[config.mk]
export PLATFORM = ihp-sg13g2
export DESIGN_NAME = uart_tx_arbiter
export DESIGN_NICKNAME = d
export VERILOG_FILES = /design/src/rtl/uart_tx_arbiter_pkg.sv /design/src/rtl/uart_tx_arbiter_rr_pick.sv /design/src/rtl/uart_tx_arbiter.sv
export SDC_FILE = /design/constraint.sdc
export NUM_CORES = 1
export LEC_CHECK = 0
export ABC_AREA = 1
export BUFFER_PORTS_ARGS = -buffer_cell sg13g2_buf_4
export CORE_UTILIZATION = 30
export CTS_CLUSTER_DIAMETER = 30
export DETAILED_ROUTE_END_ITERATION = 12
export PLACE_DENSITY = 0.54
export SYNTH_ARGS = -nofsm -noshare
export SYNTH_HDL_FRONTEND = slang
export SYNTH_SLANG_ARGS = --single-unit
[constraint.sdc]
create_clock -name i_clk -period 1.8 [get_ports i_clk]
set_input_delay 0.18 -clock i_clk [delete_from_list [all_inputs] [get_ports i_clk]]
set_output_delay 0.18 -clock i_clk [all_outputs]
set_load 0.01 [all_outputs]
[src/rtl/uart_tx_arbiter_pkg.sv]
// Shared definitions for the UART transmit arbiter and its round-robin picker:
// state encoding, parameter defaults and the rotation index helper.
package uart_tx_arbiter_pkg;

  // Encoding 2'd3 is unused and is steered back to ST_IDLE by the FSM.
  typedef enum logic [1:0] {
    ST_IDLE = 2'd0,
    ST_SEND = 2'd1,
    ST_GAP  = 2'd2
  } state_t;

  localparam int DEF_N_REQ      = 4;
  localparam int DEF_GAP_CYCLES = 16;
  localparam int DEF_TIMEOUT    = 65535;
  localparam int DEF_CNT_W      = 16;

  localparam int IDX_W   = 3;
  localparam int MAX_REQ = 8;

  // Index examined at position 'offset' of a scan that starts just after 'last'.
  function automatic logic [IDX_W-1:0] rr_index(
    input logic [IDX_W-1:0] last,
    input int               offset,
    input int               n_req
  );
    int sum;
    sum = (int'(last) + 1 + offset) % n_req;
    return IDX_W'(sum);
  endfunction

endpackage

[src/rtl/uart_tx_arbiter_rr_pick.sv]
// Combinational round-robin picker: first asserted request scanning
// last+1, last+2, ... modulo N_REQ. Shared with the receive-side dispatcher.
module uart_tx_arbiter_rr_pick
  import uart_tx_arbiter_pkg::*;
#(
  parameter int N_REQ = DEF_N_REQ
) (
  input  logic [N_REQ-1:0] i_req,
  input  logic [IDX_W-1:0] i_last,
  output logic [IDX_W-1:0] o_grant,
  output logic             o_any_req
);

  logic [MAX_REQ-1:0] w_req_pad;
  logic [IDX_W-1:0]   w_cand_idx [N_REQ];
  logic [N_REQ-1:0]   w_cand_hit;

  always_comb begin
    w_req_pad              = '0;
    w_req_pad[N_REQ-1:0]   = i_req;
  end

  // Candidate gi is the requester at rotation distance gi+1 from the last grant.
  genvar gi;
  generate
    for (gi = 0; gi < N_REQ; gi++) begin : g_cand
      assign w_cand_idx[gi] = rr_index(i_last, gi, N_REQ);
      assign w_cand_hit[gi] = w_req_pad[w_cand_idx[gi]];
    end
  endgenerate

  // Scan from the far end so the nearest hit is the one left standing.
  always_comb begin
    o_grant = i_last;
    for (int k = N_REQ - 1; k >= 0; k--) begin
      if (w_cand_hit[k]) begin
        o_grant = w_cand_idx[k];
      end
    end
  end

  assign o_any_req = |i_req;

endmodule

[src/rtl/uart_tx_arbiter.sv]
// Shares one UART transmitter among N_REQ byte requesters: round-robin grant,
// one byte per grant, Ack pulse per completed byte, inter-frame gap and watchdog.
module uart_tx_arbiter
  import uart_tx_arbiter_pkg::*;
#(
  parameter int N_REQ      = DEF_N_REQ,
  parameter int GAP_CYCLES = DEF_GAP_CYCLES,
  parameter int TIMEOUT    = DEF_TIMEOUT,
  parameter int CNT_W      = DEF_CNT_W
) (
  input  logic               i_clk,
  input  logic               i_rst,
  input  logic [N_REQ-1:0]   i_req,
  input  logic [8*N_REQ-1:0] i_req_data,
  output logic [N_REQ-1:0]   o_ack,
  output logic               o_err,
  output logic [2:0]         o_err_idx,
  output logic               o_busy,
  output logic               o_tx_en_sig,
  output logic [7:0]         o_tx_data,
  input  logic               i_tx_done_sig
);

  localparam logic [CNT_W-1:0] C_TIMEOUT_LAST = CNT_W'(TIMEOUT - 1);
  // A zero-length gap still costs the one edge that leaves ST_GAP.
  localparam logic [CNT_W-1:0] C_GAP_LAST     = CNT_W'((GAP_CYCLES == 0) ? 0 : GAP_CYCLES - 1);
  localparam logic [IDX_W-1:0] C_LAST_RESET   = IDX_W'(N_REQ - 1);

  state_t             r_state;
  logic [CNT_W-1:0]   r_cnt;
  logic [IDX_W-1:0]   r_last;
  logic [IDX_W-1:0]   r_grant;
  logic               r_tx_en;
  logic [7:0]         r_tx_data;
  logic [N_REQ-1:0]   r_ack;
  logic               r_err;
  logic [IDX_W-1:0]   r_err_idx;
  logic               r_busy;

  state_t             w_state_next;
  logic [CNT_W-1:0]   w_cnt_next;
  logic [CNT_W-1:0]   w_cnt_inc;
  logic [IDX_W-1:0]   w_last_next;
  logic [IDX_W-1:0]   w_grant_next;
  logic               w_tx_en_next;
  logic [7:0]         w_tx_data_next;
  logic [N_REQ-1:0]   w_ack_next;
  logic               w_err_next;
  logic [IDX_W-1:0]   w_err_idx_next;
  logic               w_busy_next;

  logic [IDX_W-1:0]   w_pick;
  logic               w_any_req;
  logic [7:0]         w_bytes [MAX_REQ];
  logic [N_REQ-1:0]   w_ack_dec;

  uart_tx_arbiter_rr_pick #(
    .N_REQ (N_REQ)
  ) u_pick (
    .i_req     (i_req),
    .i_last    (r_last),
    .o_grant   (w_pick),
    .o_any_req (w_any_req)
  );

  // Byte lanes padded to the full index range so any 3-bit index is safe.
  genvar gi;
  generate
    for (gi = 0; gi < MAX_REQ; gi++) begin : g_bytes
      if (gi < N_REQ) begin : g_used
        assign w_bytes[gi] = i_req_data[8*gi +: 8];
      end else begin : g_pad
        assign w_bytes[gi] = 8'h00;
      end
    end
  endgenerate

  generate
    for (gi = 0; gi < N_REQ; gi++) begin : g_ack_dec
      assign w_ack_dec[gi] = (r_grant == IDX_W'(gi));
    end
  endgenerate

  // Saturating increment keeps the counter from ever wrapping.
  assign w_cnt_inc = (r_cnt == {CNT_W{1'b1}}) ? r_cnt : r_cnt + CNT_W'(1);

  always_comb begin
    w_state_next   = r_state;
    w_cnt_next     = r_cnt;
    w_last_next    = r_last;
    w_grant_next   = r_grant;
    w_tx_en_next   = r_tx_en;
    w_tx_data_next = r_tx_data;
    w_ack_next     = '0;
    w_err_next     = 1'b0;
    w_err_idx_next = r_err_idx;

    case (r_state)
      ST_IDLE: begin
        w_tx_en_next = 1'b0;
        if (w_any_req) begin
          w_grant_next   = w_pick;
          w_tx_data_next = w_bytes[w_pick];
          w_tx_en_next   = 1'b1;
          w_cnt_next     = '0;
          w_state_next   = ST_SEND;
        end
      end

      ST_SEND: begin
        w_tx_en_next = 1'b1;
        // Completion takes priority over a watchdog expiry on the same edge.
        if (i_tx_done_sig) begin
          w_tx_en_next = 1'b0;
          w_ack_next   = w_ack_dec;
          w_last_next  = r_grant;
          w_cnt_next   = '0;
          w_state_next = ST_GAP;
        end else if (r_cnt == C_TIMEOUT_LAST) begin
          w_tx_en_next   = 1'b0;
          w_err_next     = 1'b1;
          w_err_idx_next = r_grant;
          w_last_next    = r_grant;
          w_cnt_next     = '0;
          w_state_next   = ST_GAP;
        end else begin
          w_cnt_next = w_cnt_inc;
        end
      end

      ST_GAP: begin
        w_tx_en_next = 1'b0;
        if (r_cnt == C_GAP_LAST) begin
          w_cnt_next   = '0;
          w_state_next = ST_IDLE;
        end else begin
          w_cnt_next = w_cnt_inc;
        end
      end

      default: begin
        w_tx_en_next = 1'b0;
        w_cnt_next   = '0;
        w_state_next = ST_IDLE;
      end
    endcase

    w_busy_next = (w_state_next != ST_IDLE);
  end

  always_ff @(posedge i_clk) begin
    if (i_rst) begin
      r_state   <= ST_IDLE;
      r_cnt     <= '0;
      r_last    <= C_LAST_RESET;
      r_grant   <= '0;
      r_tx_en   <= 1'b0;
      r_tx_data <= 8'h00;
      r_ack     <= '0;
      r_err     <= 1'b0;
      r_err_idx <= '0;
      r_busy    <= 1'b0;
    end else begin
      r_state   <= w_state_next;
      r_cnt     <= w_cnt_next;
      r_last    <= w_last_next;
      r_grant   <= w_grant_next;
      r_tx_en   <= w_tx_en_next;
      r_tx_data <= w_tx_data_next;
      r_ack     <= w_ack_next;
      r_err     <= w_err_next;
      r_err_idx <= w_err_idx_next;
      r_busy    <= w_busy_next;
    end
  end

  assign o_ack       = r_ack;
  assign o_err       = r_err;
  assign o_err_idx   = r_err_idx;
  assign o_busy      = r_busy;
  assign o_tx_en_sig = r_tx_en;
  assign o_tx_data   = r_tx_data;

endmodule

==> results of run 1 <==
==> area by class of cell <==
cell class,instances,share of cell area
sequential,41,0.346
clock inverter,7,0.00657
timing repair buffer,73,0.162
inverter,37,0.0354
multi-input combinational,238,0.375
tie,41,0.0513
clock buffer,9,0.0225
==> per-layer routing <==
metal / vias up / track usage
Metal5: - / 0
Metal4: 0 / 0
Metal3: 21 / 0.0803
Metal2: 944 / 0.132
Metal1: 1299 / -
==> cell usage after synthesis <==
| cell | count | area, sq um |
|---|---|---|
| buf_8 | 3 | 70.8 |
| nor2b_2 | 2 | 25.4 |
| nand2b_2 | 1 | 14.5 |
| nor2b_1 | 16 | 145 |
| nand4_1 | 2 | 21.8 |
| o21ai_1 | 28 | 254 |
| nor2_2 | 3 | 32.7 |
| xor2_1 | 3 | 43.5 |
| tiehi | 1 | 7.26 |
| inv_2 | 1 | 7.26 |
| nand2b_1 | 22 | 200 |
| nor3_1 | 7 | 63.5 |
| and2_1 | 2 | 18.1 |
| a21o_1 | 3 | 38.1 |
| buf_2 | 1 | 9.07 |
| nand2_2 | 4 | 43.5 |
| nand3b_1 | 5 | 63.5 |
| and4_1 | 1 | 14.5 |
| a21oi_2 | 1 | 14.5 |
| nand3_1 | 26 | 236 |
| a21oi_1 | 29 | 263 |
| nor2_1 | 16 | 116 |
| nand2_1 | 52 | 377 |
| nor3_2 | 2 | 32.7 |
| buf_1 | 6 | 43.5 |
| xnor2_1 | 5 | 72.6 |
| dfrbpq_1 | 41 | 2010 |
| nor4_1 | 8 | 87.1 |
| inv_1 | 36 | 196 |
==> per-stage QoR <==
step                       util  std cells
after floorplan               -        367
after CTS                 0.391        446
after global placement    0.380        430
final                     0.392        446
after detailed placement  0.380        430
after global routing      0.392        446
==> report_power, final <==
group / switching, uW / internal (uW) / total, uW
Clock: 229 / 196 / 425
Combinational: 205 / 175 / 380
Sequential: 24.4 / 1300 / 1320
Total: 458 / 1670 / 2130
==> logic make-up after synthesis <==
family | Yosys count | synth area share
buffers and inverters | 47 | 0.0723
AOI/OAI and AO/OA | 61 | 0.126
other | 1 | 0.00161
and+or+nand+nor | 169 | 0.330
xor gates and xnor gates | 8 | 0.0257
DFF | 41 | 0.444
==> path summary, 6_finish.rpt <==
kind                      startpoint                    end  slack [ps]  cells past startpoint
min reg2reg  r_grant[0]$_SDFFE_PP0P_    o_ack[0]$_SDFF_PP0_         310                      1
max reg2reg    r_cnt[1]$_SDFFE_PP0P_  r_cnt[3]$_SDFFE_PP0P_         250                     11
max            r_cnt[1]$_SDFFE_PP0P_  r_cnt[3]$_SDFFE_PP0P_         250                     11
min                            i_rst  r_cnt[0]$_SDFFE_PP0P_         100                      2
==> sequential cells by signal (all words and copies together), names as in the netlist <==
| signal | flops |
|---|---|
| r_cnt | 16 |
| r_state | 2 |
| o_err_idx | 3 |
| r_grant | 3 |
| r_last | 2 |
| o_ack | 4 |
| o_busy | 1 |
| o_tx_en_sig | 1 |
| o_err | 1 |
| o_tx_data | 8 |
==> repair_timing <==
action                     4_1_cts  5_1_grt
setup endpoints to repair        0        4
hold endpoints to repair         0        0
gates resized for setup          0        2
setup buffers                    0        0
==> run_results.csv, run 1 <==
group,metric,value,unit
finish,num-fill-cells,988,
critical_path,startpoint_type,"flip-flop",
floorplan,row_count,32,
finish,drive_gt1_frac,0.186,
finish,layout_common_cells,"buf_4 (65), nand2_1 (52), inv_1 (42)",
critical_path,critPathKind,"reg2reg",
routing,wl_metal2,5180,um
power,vdd_drop_max,7.09,mV
clocking,postCtsHoldBufs,0,
floorplan,initial_utilization,0.305,
finish,final_cell_area,0.00580,sq mm
timing,rsz0062_at_grt,"false",
timing,worst_pin_slew,281,ps
finish,multiInputGateArea,0.00218,sq mm
critical_path,worstPathMaxFanout,7,
routing,dr_wl_metal4,70,um
hold_path,min_path_type,"in2reg",
power,p_total,2130,uW
critical_path,cp_cell_sequence,"nand3_1 > nor2b_2 > nand2_2 > nor2b_2 > nand2b_2 > nor2_2 > inv_1 > nor2_2 > buf_2 > o21ai_1 > a21oi_1",
synth,synth_cell_types,29,
timing,slew_viol_final,0,
timing,whs,104,ps
critical_path,worstPathRequired,1900,ps
timing,tns,0,ps
floorplan,die-area,0.0249,sq mm
power,leakagePower,0.580,uW
routing,highest_layer,"Metal4",
timing,hold_viol,0,
synth,ys_ff_latch,41,
routing,ant_nets,0,
critical_path,critPathTopFamily,"simple AND/OR/NAND/NOR gates",
run,maxCapViolCount,0,
finish,final_nets,480,
placed_design,numPortBuffers,56,
placed_design,place_area,0.00563,sq mm
routing,wl,9110,um
global_routing,grt_pass1_vias,2403,
clocking,cts_buffer_depth,2,
placed_design,gp_congestion,0.471,
timing,fin_crit,1550,ps
global_routing,grt_pass1_wl,14500,um
clocking,cts_tree,"built",
synth,yosysSeqAreaShare,0.444,
timing,setup_viol,0,
global_routing,antenna_found_initial,0,
finish,antenna_cells,0,
clocking,clock-sinks,41,
power,p_per_area,367,mW/mm^2
floorplan,die_w,158,um
critical_path,slowest_stage,"dfrbpq_1",
critical_path,path_buf_inv,2,
routing,via_per_inst,5.08,
floorplan,core-area,0.0148,sq mm
timing,slew-limit-headroom,0.888,
floorplan,chipHeight,158,um
routing,vias,2264,
routing,routedWlPerCell,20.4,um
clocking,htree_num_levels,3,
critical_path,crit_path_end_kind,"flip-flop",
global_routing,grt.total_usage,0.0517,
routing,first_pass_iters,4,
placed_design,dp_worst_setup_slack,203,ps
timing,period_share,0.860,
timing,setup_ws,253,ps
status,status,"completed",
timing,fmax,646,MHz
global_routing,grt_max_degree,9,
clocking,cts_inserted_buffers,9,
routing,metal3_length,3860,um
floorplan,ios,57,
synth,yosysWarningCount,1,
synth,synth_cells,327,
synth,avgSynthCellArea,13.8,sq um
critical_path,max_stage_delay,230,ps
clocking,clockRootBuffer,"buf_4",
routing,first_iter_violations,174,
finish,syn_to_final_growth,28.3,%
timing,skew,8.16,ps
finish,seqCellArea,0.00201,sq mm
critical_path,crit_arrival,1650,ps
clocking,clkTransAtPathRegs,50,ps
finish,final_common_cell,"buf_4",
synth,syn_area,0.00452,sq mm
timing,drv_fanout,0,
global_routing,overflow,0,
routing,drc,0,
clocking,clk_latency,230,ps
placed_design,dp_hpwl,7440,um
floorplan,n_tap_cell,0,
(Power assumes the default switching activity.)
==> inputs of run 2 (changes only) <==
--- a/config.mk
+++ b/config.mk
@@ -7,10 +7,13 @@
 export LEC_CHECK = 0
 export ABC_AREA = 1
 export BUFFER_PORTS_ARGS = -buffer_cell sg13g2_buf_4
+export CELL_PAD_IN_SITES_DETAIL_PLACEMENT = 2
+export CELL_PAD_IN_SITES_GLOBAL_PLACEMENT = 2
 export CORE_UTILIZATION = 30
 export CTS_CLUSTER_DIAMETER = 30
 export DETAILED_ROUTE_END_ITERATION = 12
-export PLACE_DENSITY = 0.54
+export PLACE_DENSITY = 0.77
+export SETUP_SLACK_MARGIN = 0.02
 export SYNTH_ARGS = -nofsm -noshare
 export SYNTH_HDL_FRONTEND = slang
 export SYNTH_SLANG_ARGS = --single-unit
==> constraint.sdc (replaced) <==
create_clock -name i_clk -period 1.75 [get_ports i_clk]
set_input_delay 0.175 -clock i_clk [delete_from_list [all_inputs] [get_ports i_clk]]
set_output_delay 0.175 -clock i_clk [all_outputs]
set_load 0.01 [all_outputs]
==> run_results.csv, run 2 (synthesis results as in run 1) <==
group,metric,value,unit
timing,fmax,660,MHz
timing,worst_pin_slew,311,ps
routing,routedWlPerCell,24.4,um
power,combPwrFrac,0.183,
finish,final_nets,483,
finish,num-fill-cells,1076,
finish,antenna_cells,0,
critical_path,path_buf_inv,2,
floorplan,die_w,158,um
critical_path,cp_cell_sequence,"inv_2 > nand2_1 > nand3_1 > nand2_1 > nand2b_1 > nand2_1 > nand2_1 > nand2_1 > nand2_2 > buf_1 > nand2b_1 > nand3_1 > a21oi_1",
critical_path,critPathKind,"reg2reg",
critical_path,cp-startpoint,"r_last[0]$_SDFFE_PP1P_",
critical_path,worstPathRequired,1860,ps
clocking,cts_inserted_buffers,9,
critical_path,slowest_stage,"dfrbpq_2",
routing,wl,11000,um
routing,drc,0,
clocking,htree_num_levels,3,
power,switchingPower,505,uW
finish,top_register,"r_cnt",
global_routing,overflow,0,
global_routing,grt.total_usage,0.0620,
floorplan,chipHeight,158,um
power,leakagePower,0.567,uW
timing,slew_viol_final,0,
timing,fin_crit,1520,ps
global_routing,grt_pass1_vias,2725,
timing,skew,7.29,ps
finish,drive_gt1_frac,0.183,
critical_path,worstRegToRegCells,13,
routing,first_pass_iters,4,
power,p_sw_frac,0.227,
critical_path,r2r-end,"o_tx_data[5]$_SDFFE_PP0P_",
placed_design,dp_hpwl,9000,um
finish,final_common_cell,"buf_4",
hold_path,min_from,"i_rst",
critical_path,crit_path_end_kind,"flip-flop",
timing,drv_fanout,0,
clocking,cts_tree,"built",
timing,hold_viol,0,
critical_path,max_stage_delay,250,ps
placed_design,gp_congestion,0.478,
finish,final_util,0.393,
critical_path,worstPathMaxFanout,8,
critical_path,critPathTopFamily,"simple AND/OR/NAND/NOR gates",
clocking,cts_buffer_depth,2,
finish,largest_reg_flops,16,
power,p_total,2220,uW
routing,vias,2386,
clocking,clkTransAtPathRegs,50,ps
hold_path,holdPathEnd,"r_cnt[5]$_SDFFE_PP0P_",
floorplan,core-area,0.0148,sq mm
routing,first_iter_violations,122,
timing,rsz0062_at_grt,"false",
global_routing,grt_max_degree,9,
power,seq_power_share,0.614,
critical_path,ff2ff_setup_slack,230,ps
floorplan,n_tap_cell,0,
power,p_int,1720,uW
timing,tns,0,ps
clocking,clock-sinks,41,
floorplan,row_count,32,
timing,slew-limit-headroom,0.876,
routing,ant_nets,0,
power,clkPwrFrac,0.203,
routing,via_per_inst,5.31,
clocking,clockRootBuffer,"buf_4",
floorplan,die-area,0.0249,sq mm
clocking,postCtsHoldBufs,0,
hold_path,holdPathStages,2,
critical_path,startpoint_type,"flip-flop",
finish,syn_to_final_growth,28.9,%
run,maxCapViolCount,0,
floorplan,initial_utilization,0.305,
timing,period_share,0.866,
critical_path,crit_arrival,1620,ps
global_routing,antenna_found_initial,0,
clocking,clk_latency,240,ps
global_routing,grt_pass1_wl,17600,um
timing,setup_viol,0,
critical_path,cp_common_cell,"nand2_1",
finish,layout_common_cells,"buf_4 (66), nand2_1 (52), inv_1 (43)",
status,status,"completed",
placed_design,numPortBuffers,56,
floorplan,ios,57,
critical_path,rr_startpoint,"r_last[0]$_SDFFE_PP1P_",
power,vdd_drop_max,13.9,mV
power,p_per_area,382,mW/mm^2
hold_path,min_path_type,"in2reg",
-- run 2: what timing repair did --
item | 4_1_cts | 5_1_grt
setup buffers | 0 | 1
gates resized for setup | 0 | 1
endpoints found under the setup margin | 0 | 18
-- run 2: worst max path at each step --
stage	end	slack, ps	cells after the start
global route	o_tx_data[6]$_SDFFE_PP0P_	30	14
CTS	o_tx_data[5]$_SDFFE_PP0P_	140	13
global placement	r_cnt[9]$_SDFFE_PP0P_	210	11
floorplan	r_cnt[14]$_SDFFE_PP0P_	440	11
finish	o_tx_data[5]$_SDFFE_PP0P_	230	13
detailed placement	r_cnt[1]$_SDFFE_PP0P_	160	11
-- run 2: stage by stage --
stage	hold WS (ps)	std cells	instance area [sq um]	setup WS (ps)
final	102	449	5820	234
after floorplan	267	367	4810	440
after global placement	295	432	5650	211
after CTS	91.7	448	5820	136
after detailed placement	288	432	5650	163
after global routing	85.5	449	5820	31.3
-- run 2: layout make-up --
type / count / area, sq um / share of cell area
clock buffers: 9 / 131 / 0.0224
clock inverters: 7 / 38.1 / 0.00654
inverters: 37 / 203 / 0.0349
multi-input cells: 238 / 2180 / 0.374
flip-flops and latches: 41 / 2010 / 0.345
tie cells: 41 / 298 / 0.0511
repair buffers: 76 / 967 / 0.166
-- run 2: power groups by stage --
stage	sequential [uW]	clock, uW	combinational, uW
2_1_floorplan	1380	0	231
5_1_grt	1370	509	464
3_5_place_dp	1380	0	409
3_3_place_gp	1380	0	399
4_1_cts	1370	467	411
6_report	1370	452	406
-- run 2: routing by layer --
| metal | vias up | part of all wire | track usage | routed length, um |
|---|---|---|---|---|
| Metal1 | 1306 | - | - | - |
| Metal2 | 1072 | 0.58 | 0.161 | 6410 |
| Metal3 | 8 | 0.41 | 0.0943 | 4550 |
| Metal4 | 0 | 0.0013 | 0 | 14 |
| Metal5 | - | 0 | 0 | 0 |
==> inputs of run 3 (changes only) <==
--- a/config.mk
+++ b/config.mk
@@ -14,6 +14,7 @@
 export DETAILED_ROUTE_END_ITERATION = 12
 export PLACE_DENSITY = 0.77
 export SETUP_SLACK_MARGIN = 0.02
+export SLEW_MARGIN = 20
 export SYNTH_ARGS = -nofsm -noshare
 export SYNTH_HDL_FRONTEND = slang
 export SYNTH_SLANG_ARGS = --single-unit
==> constraint.sdc (replaced) <==
create_clock -name i_clk -period 1.75 [get_ports i_clk]
set_input_delay 0.2625 -clock i_clk [delete_from_list [all_inputs] [get_ports i_clk]]
set_output_delay 0.2625 -clock i_clk [all_outputs]
set_load 0.01 [all_outputs]
==> run_results.csv, run 3 (synthesis results as in run 1) <==
group,metric,value,unit
run,maxCapViolCount,0,
power,combPwrFrac,0.185,
floorplan,chipHeight,158,um
routing,via_per_inst,5.27,
clocking,cts_inserted_buffers,9,
clocking,htree_num_levels,3,
power,leakagePower,0.571,uW
timing,hold_viol,0,
placed_design,dp_worst_setup_slack,137,ps
timing,rsz0062_at_grt,"true",
critical_path,cp-startpoint,"r_cnt[4]$_SDFFE_PP0P_",
critical_path,cp_common_cell,"a21oi_1",
finish,syn_to_final_growth,29.7,%
finish,final_util,0.396,
placed_design,place_area,0.00568,sq mm
global_routing,grt_pass1_wl,17300,um
power,p_per_area,380,mW/mm^2
routing,first_pass_iters,4,
timing,skew,6.29,ps
clocking,clkTransAtPathRegs,50,ps
power,p_sw_frac,0.226,
routing,drc,0,
status,status,"completed",
power,seq_power_share,0.613,
critical_path,critPathKind,"reg2reg",
placed_design,numPortBuffers,56,
floorplan,row_count,32,
critical_path,worstPathRequired,1860,ps
finish,final_cell_area,0.00586,sq mm
finish,top_register,"r_cnt",
floorplan,n_tap_cell,0,
clocking,cts_tree,"built",
critical_path,worstPathMaxFanout,8,
floorplan,die-area,0.0249,sq mm
critical_path,crit_arrival,1670,ps
power,switchingPower,504,uW
global_routing,grt.total_usage,0.0613,
critical_path,startpoint_type,"flip-flop",
power,vdd_drop_max,4.12,mV
timing,slew-limit-headroom,0.866,
clocking,postCtsHoldBufs,0,
clocking,clk_latency,230,ps
routing,wl,10900,um
global_routing,antenna_found_initial,0,
finish,antenna_cells,0,
clocking,clock-sinks,41,
critical_path,ff2ff_setup_slack,190,ps
floorplan,initial_utilization,0.305,
routing,wl_metal2,6360,um
timing,drv_fanout,0,
timing,fin_crit,1560,ps
clocking,clockRootBuffer,"buf_4",
timing,tns,0,ps
finish,final_nets,485,
routing,routedWlPerCell,24.2,um
timing,setup_ws,190,ps
finish,drive_gt1_frac,0.188,
global_routing,overflow,0,
finish,final_common_cell,"buf_4",
routing,ant_nets,0,
power,p_int,1720,uW
placed_design,dp_hpwl,8990,um
hold_path,min_path_type,"in2reg",
critical_path,r2r-end,"r_cnt[0]$_SDFFE_PP0P_",
floorplan,die_w,158,um
global_routing,grt_pass1_vias,2686,
critical_path,worstRegToRegCells,11,
timing,fmax,641,MHz
routing,dr_wl_metal4,82,um
power,clkPwrFrac,0.202,
global_routing,grt_max_degree,9,
routing,vias,2379,
critical_path,max_stage_delay,220,ps
timing,period_share,0.892,
timing,worst_pin_slew,335,ps
clocking,cts_buffer_depth,2,
routing,first_iter_violations,114,
critical_path,crit_path_end_kind,"flip-flop",
placed_design,gp_congestion,0.476,
timing,setup_viol,0,
floorplan,ios,57,
critical_path,slowest_stage,"dfrbpq_1",
critical_path,cp-endpoint,"r_cnt[0]$_SDFFE_PP0P_",
timing,slew_viol_final,0,
floorplan,core-area,0.0148,sq mm
routing,metal3_length,4470,um
finish,layout_common_cells,"buf_4 (67), nand2_1 (52), inv_1 (42)",
power,p_total,2230,uW
critical_path,cp_cell_sequence,"inv_1 > nor3_1 > and2_1 > nand3_1 > nand2_1 > nor2_1 > a21oi_1 > inv_2 > buf_4 > o21ai_1 > a21oi_1",
critical_path,rr_startpoint,"r_cnt[4]$_SDFFE_PP0P_",
finish,largest_reg_flops,16,
## run 3: cell types whose count changed in the layout (fill, tap and decap cells not counted)
cell | previous run | this run
inv_2 | 1 | 2
inv_1 | 43 | 42
dfrbpq_2 | 1 | 0
dfrbpq_1 | 40 | 41
buf_1 | 18 | 17
buf_4 | 66 | 67
buf_2 | 1 | 2
buf_8 | 0 | 1
## run 3: worst min-delay path by stage
stage | from | endpoint | slack [ps] | depth (start not counted)
after detailed placement | r_grant[1]$_SDFFE_PP0P_ | o_ack[1]$_SDFF_PP0_ | 300 | 1
after global placement | r_grant[0]$_SDFFE_PP0P_ | o_ack[2]$_SDFF_PP0_ | 300 | 1
after CTS | i_tx_done_sig | o_err$_SDFF_PP0_ | 230 | 4
after global routing | i_tx_done_sig | o_err$_SDFF_PP0_ | 240 | 4
final | i_tx_done_sig | o_err$_SDFF_PP0_ | 250 | 4
after floorplan | r_grant[1]$_SDFFE_PP0P_ | o_ack[0]$_SDFF_PP0_ | 270 | 1
## run 3: through the flow
step	hold WS [ps]	cells
after floorplan	267	367
after global placement	297	434
after detailed placement	303	434
after CTS	235	450
after global routing	237	451
final	250	451
## run 3: area by class of cell
type                    instances  area, sq um
flip-flops and latches         41         2010
repair buffers                 78         1010
inverters                      37          205
clock inverters                 7         38.1
tie cells                      41          298
multi-input cells             238         2180
fillers                      1062         8940
clock buffers                   9          131
## run 3: layer usage
metal | track usage | vias up | share of wire
Metal5 | 0 | - | 0
Metal4 | 0 | 0 | 0.0075
Metal3 | 0.0939 | 18 | 0.41
Metal2 | 0.158 | 1055 | 0.58
Metal1 | - | 1306 | -
## run 3: power by group through the flow
stage	combinational (uW)	sequential, uW	clock (uW)
floorplan	231	1380	0
global placement	405	1380	0
detailed placement	414	1380	0
CTS	416	1360	479
global route	467	1370	519
finish	411	1360	450
## run 3: worst max-delay path, delay by kind of cell (launching register included)
kind | cells | cell delay, ps
simple gates | 5 | 630
buf+inv | 3 | 300
compound gates | 3 | 300
flops | 1 | 220
## run 3: timing repair
item	4_1_cts	5_1_grt
setup buffers	0	1
setup endpoints to repair	0	14
hold endpoints to repair	0	0
gates resized for setup	0	3
